$ cat src/rtl/sp_ram_arbiter.sv
// Round-robin arbiter sharing one single-port RAM between two requesters, with a post-reset init sweep.
// Latency: grant is combinational; read data returns one cycle after the accepting edge.
// Backpressure: readies stay low during the sweep; a loser holds its request until its ready is seen.
module sp_ram_arbiter #(
    parameter int unsigned         DEPTH    = 8,
    parameter int unsigned         WIDTH    = 8,
    parameter int unsigned         AW       = $clog2(DEPTH),
    parameter logic [WIDTH-1:0]    INIT_VAL = '0
) (
    input  logic             clk,
    input  logic             rst,
    input  logic             req0_valid,
    input  logic             req0_we,
    input  logic [AW-1:0]    req0_addr,
    input  logic [WIDTH-1:0] req0_wdata,
    output logic             req0_ready,
    output logic             rsp0_valid,
    output logic [WIDTH-1:0] rsp0_rdata,
    input  logic             req1_valid,
    input  logic             req1_we,
    input  logic [AW-1:0]    req1_addr,
    input  logic [WIDTH-1:0] req1_wdata,
    output logic             req1_ready,
    output logic             rsp1_valid,
    output logic [WIDTH-1:0] rsp1_rdata,
    output logic             ram_we,
    output logic [AW-1:0]    ram_addr,
    output logic [WIDTH-1:0] ram_wdata,
    input  logic [WIDTH-1:0] ram_rdata,
    output logic             init_done
);

    typedef enum logic {
        ST_INIT = 1'b0,
        ST_RUN  = 1'b1
    } state_t;

    state_t           state;
    state_t           state_nxt;
    logic [AW-1:0]    cnt;
    logic [AW-1:0]    cnt_nxt;
    logic             ptr;
    logic             gnt_vld;
    logic             gnt_id;
    logic             win_we;
    logic [AW-1:0]    addr_q;
    logic [WIDTH-1:0] wdata_q;
    logic [WIDTH-1:0] hold0_q;
    logic [WIDTH-1:0] hold1_q;

    always_comb begin
        state_nxt = state;
        cnt_nxt   = cnt;
        gnt_vld   = 1'b0;
        gnt_id    = 1'b0;
        win_we    = 1'b0;
        ram_we    = 1'b0;
        ram_addr  = addr_q;
        ram_wdata = wdata_q;
        case (state)
            ST_INIT: begin
                ram_we    = 1'b1;
                ram_addr  = cnt;
                ram_wdata = INIT_VAL;
                cnt_nxt   = cnt + 1'b1;
                if (cnt == AW'(DEPTH - 1)) begin
                    state_nxt = ST_RUN;
                end
            end
            ST_RUN: begin
                gnt_vld = req0_valid | req1_valid;
                // Pointer only breaks ties; a lone requester always wins.
                gnt_id  = (req0_valid && req1_valid) ? ptr : req1_valid;
                if (gnt_vld) begin
                    win_we    = gnt_id ? req1_we    : req0_we;
                    ram_we    = win_we;
                    ram_addr  = gnt_id ? req1_addr  : req0_addr;
                    ram_wdata = gnt_id ? req1_wdata : req0_wdata;
                end
            end
            default: begin
                state_nxt = ST_INIT;
            end
        endcase
    end

    assign req0_ready = gnt_vld && !gnt_id;
    assign req1_ready = gnt_vld &&  gnt_id;
    assign init_done  = (state == ST_RUN);

    // Read data passes straight through while valid and is held afterwards.
    assign rsp0_rdata = rsp0_valid ? ram_rdata : hold0_q;
    assign rsp1_rdata = rsp1_valid ? ram_rdata : hold1_q;

    always_ff @(posedge clk or negedge rst) begin
        if (!rst) begin
            state      <= ST_INIT;
            cnt        <= '0;
            ptr        <= 1'b0;
            addr_q     <= '0;
            wdata_q    <= '0;
            rsp0_valid <= 1'b0;
            rsp1_valid <= 1'b0;
            hold0_q    <= '0;
            hold1_q    <= '0;
        end else begin
            state      <= state_nxt;
            cnt        <= cnt_nxt;
            addr_q     <= ram_addr;
            wdata_q    <= ram_wdata;
            if (gnt_vld) begin
                ptr <= ~gnt_id;
            end
            rsp0_valid <= gnt_vld && !gnt_id && !win_we;
            rsp1_valid <= gnt_vld &&  gnt_id && !win_we;
            if (rsp0_valid) begin
                hold0_q <= ram_rdata;
            end
            if (rsp1_valid) begin
                hold1_q <= ram_rdata;
            end
        end
    end

endmodule

$ cat config.mk
export PLATFORM = asap7
export DESIGN_NAME = sp_ram_arbiter
export DESIGN_NICKNAME = d
export VERILOG_FILES = /design/src/rtl/sp_ram_arbiter.sv
export SDC_FILE = /design/constraint.sdc
export NUM_CORES = 1
export LEC_CHECK = 0
export BUFFER_PORTS_ARGS = -buffer_cell BUFx2_ASAP7_75t_R
export CAP_MARGIN = 20
export CORE_AREA = 2 2 8.7 8.9
export CORNER = BC
export DETAILED_ROUTE_END_ITERATION = 10
export DIE_AREA = 0 0 10.7 10.9
export PLACE_DENSITY = 0.85
export SETUP_SLACK_MARGIN = 50.0
export SLEW_MARGIN = 20
export SYNTH_ARGS = -nofsm -noshare
export SYNTH_HDL_FRONTEND = slang
export SYNTH_SLANG_ARGS = --single-unit
$ cat constraint.sdc
# times in ps, capacitances in fF
create_clock -name clk -period 320 [get_ports clk]
set_input_delay 16 -clock clk [delete_from_list [all_inputs] [get_ports clk]]
set_output_delay 16 -clock clk [all_outputs]
set_load 5 [all_outputs]
* Yosys cells after proc, flatten, opt, wreduce, memory -nomap -nowiden
Cells that the tools add are included.
Word-level totals: output and inout bits 33, flip-flop bits (word level) 34, input bits 36, word-level logic and storage cells 38
Operators by class: reduce and logical (&&, ||, !) cells 7, $add $sub $neg 1, bitwise logic cells 3, mux-type cells 17, equal/unequal tests 1
Operators with widths (number):
- $mux 8 | 4
- $pmux 8 s2 | 1
- $mux 1 | 8
- $mux 3 | 2
- $pmux 3 s2 | 1
- $logic_and 1x1->1 | 5
- $add 3x1->3 const B | 1
- $eq 3x3->1 const B | 1
- $logic_not 1->1 | 2
- $not 1->1 | 2
- $pmux 1 s2 | 1
- $or 1x1->1 | 1

* Longest topological paths before layout
Gate-level depths: netlist of the first run.
word-level depth 7, depth in mapped cells 5

* Least setup slack after synthesis of the first run
Ideal clock, no wire load.
kind reg-to-reg, start point reg state (netlist: init_done), end point reg wdata_q[6], setup slack 157.6 ps, arrival time 146.0 ps, stages on the path, launching flop included 6, data required time 303.6 ps, setup time 16.4 ps, cell sequence DFFASRHQNx1 BUFx12f INVx11 OAI21x1 NOR2x2 AO221x2
Between the ends: longest elaborated chain between the ends 2
Ends and longest elaborated chain:
- from (decl) | line 38 | state_t state;
- from (signal assigned) | line 107 | state <= state_nxt;
- $not 1->1
- $pmux 8 s2 * | line 60 | case (state)
- named net ram_wdata[6] | line 28 | output logic [WIDTH-1:0] ram_wdata,
- to (signal assigned) | line 110 | wdata_q <= ram_wdata;
- to (decl) | line 47 | logic [WIDTH-1:0] wdata_q;
The timed path passes the listed nets; every way through them passes the cells marked *. A chain may end at the register's enable or synchronous reset.

* Final worst setup path of the first run
start point reg state (netlist: init_done), end point out ram_wdata[0]
Between the ends: longest elaborated chain between the ends 2
Ends and longest elaborated chain (line):
- $not 1->1
- $pmux 8 s2 * | 60
- to (decl) | 28
Mark *: on every way between the ends. The rest lies on a longest branch, timed or not.

==> results of run 1 <==
cell usage in the layout (no fill, tap or decap), types with 2 or more instances in the layout:
master       instances
AND2x2               3
OR3x2                2
TIEHIx1             34
INVx1                7
XNOR2x2              2
NAND2x1             22
OA21x2              16
AO221x2              9
OA211x2              2
OAI21x1              2
BUFx2              101
NOR2x1              10
AND3x1               4
AO221x1              2
DFFASRHQNx1         34
registers in the layout, summed over array words and instances, names as in the netlist:
name / cells
wdata_q: 8
addr_q: 3
ptr: 1
hold1_q: 8
hold0_q: 8
rsp1_valid: 1
init_done: 1
cnt: 3
rsp0_valid: 1
worst min-delay path: cells and delay by family:
kind	cells	cell delay [ps]
buf+inv	2	23
simple gates	1	7
compound gates	1	6
power by group through the flow:
stage	logic (mW)	clock network (mW)	registers, mW
2_1_floorplan	0.0921	0	0.169
3_3_place_gp	0.128	0	0.173
3_5_place_dp	0.129	0	0.173
4_1_cts	0.139	0.113	0.169
5_1_grt	0.144	0.118	0.170
6_report	0.138	0.112	0.169
routing by layer:
| metal | wire (um) | track usage [%] |
|---|---|---|
| M7 | 0 | 0 |
| M6 | 0 | 0 |
| M5 | 39 | 2.74 |
| M4 | 76 | 3.48 |
| M3 | 258 | 10.7 |
| M2 | 180 | 11.4 |
kinds of logic (layout without fill, tap and decap cells):
kind of cell | after synthesis | after routing | synth area share (%)
XOR/XNOR | 3 | 3 | 2.09
other | 1 | 34 | 0.190
AND/OR/NAND/NOR | 45 | 45 | 17.8
flip-flops | 34 | 34 | 55.9
buffers and inverters | 16 | 111 | 6.84
AO/OA/AOI/OAI | 32 | 32 | 17.2
final timing paths:
| path | end | slack (ps) | depth (start not counted) |
|---|---|---|---|
| min in group asynchronous | hold0_q[7]$_DFF_PN0_ | 6 | 2 |
| min | hold0_q[0]$_DFF_PN0_ | 2 | 4 |
| max | ram_wdata[0] | 73 | 4 |
| max reg2reg | wdata_q[0]$_DFF_PN0_ | 120 | 4 |
| max in group asynchronous | wdata_q[6]$_DFF_PN0_ | 291 | 2 |
| min reg2reg | hold0_q[0]$_DFF_PN0_ | 36 | 1 |
area by class of cell:
class | instances | area (um2)
clock buffers | 8 | 0.846
repair buffers | 95 | 6.93
inverters | 8 | 0.496
multi-input cells | 80 | 8.53
well taps | 48 | 1.40
fillers | 215 | 10.5
tie cells | 34 | 1.49
flip-flops and latches | 34 | 12.9
metrics by stage:
stage,power [mW],worst slack (ps)
2_1_floorplan,0.261,158
3_3_place_gp,0.300,121
3_5_place_dp,0.302,119
4_1_cts,0.421,73.3
5_1_grt,0.432,67.0
6_report,0.419,72.7
repair_timing:
item / CTS / global route
hold buffers: 27 / 0
setup buffers: 0 / 0
endpoints found under the setup margin: 0 / 0
endpoints found under the hold margin: 60 / 0
==> metrics.yaml, run 1 <==
status: "completed"
netlist-cell-type-count: 25
timing_hold_violations_final: 0
area.growth.synth_to_final_pct: 41.4
cts.htree.levels: 2
detail_route.wl_per_cell_um: 1.81
die_area_um2: 117
timing.final.crit_share_pct: 77.3
core_region_area_um2: 43.0
post-synth-top-area-cell: "DFFASRHQNx1"
critPathArrivalTime_ps: 231
postSynth.topFlopCell: "DFFASRHQNx1"
grt_overflow: 0
detail_route.first_pass.iterations: 4
place_congestion: 0.525
timing.max_cap.violations: 0
post_synth_instance_area_um2: 23.0
p_seq_share_pct: 40.3
insertedDiodeCount: 0
port_buffers: 68
pwr_density_cell_mw_per_mm2: 12900
cpPeakStageDelay_ps: 82
drt-vias-per-instance: 5.76
grt_start_max_net_pins: 35
cts_repair_resize_count: 0
drtIter0Drc: 81
p_leak_nw: 15.3
chipWidth_um: 10.7
min-delay-path-class: "input port to register"
crit_family: "flip-flops"
placed_area_um2: 29.8
synth_top_area_share_pct: 55.9
synth.ff_latch_count: 34
synth.area.top_cells: "DFFASRHQNx1, NAND2x1, OA21x2"
nets: 294
dpl.hpwl_um: 429
clock_tree.buffer_depth: 2
starting_density_of_the_core_pct: 53.5
ys_top_cells_by_count: "DFFASRHQNx1, NAND2x1, OA21x2"
ys_async_sr_fraction_pct: 100
layoutNonFillerInstCount: 307
tritoncts.num_buffers: 5
tritoncts_num_sinks: 34
post_synth.cell_area_avg_um2: 0.176
worstHoldStart: "ram_rdata[0]"
critical_path.slowest_cell: "DFFASRHQNx1"
grt_setup_unrepaired: "false"
crit_chain: "OR3x2, NOR2x1, AO221x2, BUFx2"
final-setup-viol-count: 0
critical_path.max_fanout: 11
synth.yosys.seq_area_share_pct: 55.9
post_layout_instance_area_um2: 32.6
route.vias.total: 1768
drive_above_1_share_pct: 54.4
timing.final.crit_period_ps: 247
hold_slack_ps: 2.17
timing.setup.critical_path_class: "register to primary output"
worst_setup_path_startpoint: "init_done$_DFF_PN0_"
placed_cells_incl_taps: 272
drcViolationCount: 0
worst_ir_drop_vdd_uv: 2440
timing.rr.start: "init_done$_DFF_PN0_"
grt_first_pass_wirelength_um: 846
switching_share_pct: 33.8
setup_tns_ps: 0
fp.dieH_um: 10.9
antenna_left: 0
worstPathRequired_ps: 304
timing_max_transition_violations_final: 0
share_clk_of_total_power_pct: 26.7
cts.reportedPaths.clkPinSlew_ps: 22
critPathLaunchType: "register"
fp-row-count: 24
tritoncts: "done"
top_level_ports: 69
relSlewSlack_pct: 65.7
worst-slew-pin-transition_ps: 110
maxClockFrequency_mhz: 4040
post_layout_utilization_of_the_core_pct: 75.7
yosys_warnings: 1
cellInternalPower_uw: 277
clk-insertion-delay-late_ps: 37
yosysMostFrequentCell: "DFFASRHQNx1"
syn_inst: 131
combPwrFrac_pct: 33.0
total_switching_power_uw: 142
drt-total-wl_um: 555
grt.total_usage_pct: 5.74
grt_pass1_vias: 1668
ctsRootBufferMaster: "BUFx2"
critPathCaptureType: "primary output"
fin_skew_ps: 2.63
worstPathBufferInverterCount: 1
Power figures use the tool's default switching activity.
==> inputs of run 2 (changes only) <==
--- a/config.mk
+++ b/config.mk
@@ -5,13 +5,14 @@
 export SDC_FILE = /design/constraint.sdc
 export NUM_CORES = 1
 export LEC_CHECK = 0
+export ABC_AREA = 1
 export BUFFER_PORTS_ARGS = -buffer_cell BUFx2_ASAP7_75t_R
 export CAP_MARGIN = 20
-export CORE_AREA = 2 2 8.7 8.9
+export CORE_AREA = 2 2 9.1 9.3
 export CORNER = BC
 export DETAILED_ROUTE_END_ITERATION = 10
-export DIE_AREA = 0 0 10.7 10.9
-export PLACE_DENSITY = 0.85
+export DIE_AREA = 0 0 11.1 11.3
+export PLACE_DENSITY = 0.81
 export SETUP_SLACK_MARGIN = 50.0
 export SLEW_MARGIN = 20
 export SYNTH_ARGS = -nofsm -noshare
==> constraint.sdc (replaced) <==
# times in ps, capacitances in fF
create_clock -name clk -period 230 [get_ports clk]
set_input_delay 11.5 -clock clk [delete_from_list [all_inputs] [get_ports clk]]
set_output_delay 11.5 -clock clk [all_outputs]
set_load 5 [all_outputs]
==> metrics.yaml, run 2 <==
critPathCaptureType: "primary output"  # unchanged
grt_setup_unrepaired: "true"  # was false
detail_route.wl_per_cell_um: 1.81  # about the same
worstPathRequired_ps: 219  # was 304 ps
timing_hold_violations_final: 0  # unchanged
route.vias.total: 2222  # was 1768
tritoncts_num_sinks: 34  # unchanged
placed_area_um2: 31.9  # was 29.8 um2
timing_max_transition_violations_final: 0  # unchanged
worst_setup_path_startpoint: "init_done$_DFF_PN0_"  # unchanged
top_level_ports: 69  # unchanged
drtIter0Drc: 53  # was 81
fin_skew_ps: 3.65  # was 2.63 ps
final-setup-viol-count: 0  # unchanged
p_leak_nw: 19.4  # was 15.3 nW
ys_async_sr_fraction_pct: 100  # unchanged
compound_gate_portion_of_the_synthesized_area_pct: 20.1  # was 17.2%
critical_path.slowest_cell: "DFFASRHQNx1"  # unchanged
cts.htree.levels: 2  # unchanged
antenna_left: 0  # unchanged
final.fill_count: 203  # was 215
total_power_uw: 648  # was 419 uW
most_frequent_standard_cell_in_the_layout_excluding_fill_and_tap_cells: "BUFx2"  # unchanged
synth.yosys.seq_area_share_pct: 52.2  # was 55.9%
postSynth.topFlopCell: "DFFASRHQNx1"  # unchanged
worst_ir_drop_vdd_uv: 4710  # was 2440 uV
timing.final.crit_share_pct: 86.6
drt-total-wl_um: 704  # was 555 um
synth.ff_latch_count: 34  # unchanged
ys_top_cells_by_count: "DFFASRHQNx1, NOR2x1, OAI21x1"  # was DFFASRHQNx1, NAND2x1, OA21x2
final_cell_mix: "BUFx2, NOR2x1, DFFASRHQNx1, TIEHIx1, BUFx3"  # was BUFx2, DFFASRHQNx1, TIEHIx1
syn_inst: 156  # was 131
clk-insertion-delay-late_ps: 39  # was 37 ps
starting_density_of_the_core_pct: 50.1  # was 53.5%
post_synth_instance_area_um2: 24.7  # was 23.0 um2
detail_route.first_pass.iterations: 4  # unchanged
critPathLaunchType: "register"  # unchanged
worst-slew-pin-transition_ps: 118  # was 110 ps
nets: 372  # was 294
synth_comb_area_leader: "compound AO/OA/AOI/OAI gates"  # was simple AND/OR/NAND/NOR gates
drcViolationCount: 0  # unchanged
post_synth.cell_area_avg_um2: 0.158  # was 0.176 um2
grt_start_max_net_pins: 35  # unchanged
area.growth.synth_to_final_pct: 59.1  # was 41.4%
setup_tns_ps: 0  # unchanged
min-delay-path-class: "input port to async pin"  # was input port to register
drt-vias-per-instance: 5.71  # was 5.76
timing.rr.start: "init_done$_DFF_PN0_"  # unchanged
status: "completed"  # unchanged
post-synth-top-area-cell: "DFFASRHQNx1"  # unchanged
top_regs: "hold0_q (8), hold1_q (8), wdata_q (8)"  # unchanged
crit_chain: "BUFx3, OR4x1, OAI21x1, BUFx3"  # was OR3x2, NOR2x1, AO221x2, BUFx2
chipWidth_um: 11.1  # was 10.7 um
tritoncts: "done"  # unchanged
worst_path_most_repeated_cell: "BUFx3"
grt_overflow: 0  # unchanged
timing.max_cap.violations: 0  # unchanged
pwr_density_cell_mw_per_mm2: 16500  # was 12900 mW/mm2
timing.final.crit_period_ps: 199
maxClockFrequency_mhz: 5020
critPathArrivalTime_ps: 188  # was 231 ps
post_layout_instance_area_um2: 39.2  # was 32.6 um2
critical_path.max_fanout: 12  # was 11
fp.dieH_um: 11.3  # was 10.9 um
worstPathBufferInverterCount: 2  # was 1
netlist-cell-type-count: 22  # was 25
tritoncts.num_buffers: 5  # unchanged
yosys_warnings: 1  # unchanged
grt_pass1_vias: 2065  # was 1668
dpl.hpwl_um: 454  # was 429 um
grt.total_usage_pct: 6.48  # was 5.74%
die_area_um2: 125  # was 117 um2
yosys.area_share.xor_xnor_pct: 1.95  # was 2.09%
core_region_area_um2: 49.3  # was 43.0 um2
place_congestion: 0.544  # was 0.525
drive_above_1_share_pct: 50.7  # was 54.4%
port_buffers: 68  # unchanged
basic_gate_share_of_the_synthesized_area_counting_and_or_nand_and_nor_cells_pct: 19.7  # was 17.8%
fp-row-count: 26  # was 24
ctsRootBufferMaster: "BUFx2"  # unchanged
synth.area.top_cells: "DFFASRHQNx1, NOR2x1, OAI21x1"  # was DFFASRHQNx1, NAND2x1, OA21x2
crit_family: "flip-flops"  # unchanged
cts.reportedPaths.clkPinSlew_ps: 23  # was 22 ps
cpPeakStageDelay_ps: 56  # was 82 ps
relSlewSlack_pct: 63.2  # was 65.7%
timing.setup.critical_path_class: "register to primary output"  # unchanged
synth_adder_area_share_pct: 0  # unchanged
synth_top_area_share_pct: 52.2  # was 55.9%
clock_tree.buffer_depth: 2  # unchanged
insertedDiodeCount: 0  # unchanged
grt_first_pass_wirelength_um: 1040  # was 846 um
run 2: changes by cell type in the layout (fill, tap and decap cells not counted), moves of 11 or more:
cell     previous run  this run
BUFx2             101       112
OA21x2             16         2
OAI21x1             2        25
BUFx3               0        33
AO21x1              0        17
NAND2x1            22         2
NOR2x1             10        34
run 2: area by class of cell:
type | count | area, um2 | share of cell area [%]
Inverter | 11 | 0.642 | 1.63
Clock buffer | 7 | 0.773 | 1.97
Clock inverter | 1 | 0.0875 | 0.223
Multi-Input combinational cell | 102 | 10.4 | 26.4
Tie cell | 34 | 1.49 | 3.79
Sequential cell | 34 | 12.9 | 32.8
Tap cell | 52 | 1.52 | 3.86
Timing Repair inverter | 4 | 0.233 | 0.594
Timing Repair Buffer | 144 | 11.3 | 28.7
run 2: what timing repair did:
item / CTS / global route
setup buffers: 12 / 2
resized for setup: 16 / 16
pin swaps: 1 / 6
cloned: 0 / 5
endpoints found under the hold margin: 63 / 0
hold buffers: 59 / 0
setup endpoints to repair: 20 / 30
run 2: power by group:
group | internal [mW] | switching, mW | total (mW)
registers | 0.215 | 0.0141 | 0.229
clock network | 0.0808 | 0.0784 | 0.159
logic | 0.114 | 0.146 | 0.260
run 2: routing by layer:
layer	track usage (%)	part of all wire (%)	routed length, um
M7	0	0	0
M6	0	0	0
M5	1.88	3.0	21
M4	4.33	15	103
M3	13.2	49	343
M2	12.3	34	236
run 2: cells by family after synthesis:
family / Yosys count
compound gates: 47
buf+inv: 19
simple gates: 52
xor+xnor: 3
flops: 34
other cells: 1
run 2: final timing paths:
check | to | slack (ps) | depth (start not counted)
worst min register to register | hold0_q[3]$_DFF_PN0_ | 51 | 2
worst min-delay path | hold1_q[6]$_DFF_PN0_ | 0.04 | 2
worst max register to register | wdata_q[2]$_DFF_PN0_ | 65 | 7
min in group clk | rsp0_valid$_DFF_PN0_ | 2 | 4
worst max-delay path | ram_wdata[3] | 31 | 4
max in group asynchronous | hold1_q[5]$_DFF_PN0_ | 203 | 2
run 2: metrics by stage:
stage | setup WS, ps | std cells | util, % | hold WS [ps]
3_5_place_dp | 59.7 | 303 | 64.7 | 23.5
2_1_floorplan | 62.2 | 189 | - | -5.40
5_1_grt | 24.3 | 389 | 79.6 | 0.327
4_1_cts | 34.8 | 382 | 78.3 | 1.91
6_report | 30.9 | 389 | 79.6 | 0.0404
3_3_place_gp | 61.9 | 303 | 64.7 | 22.8
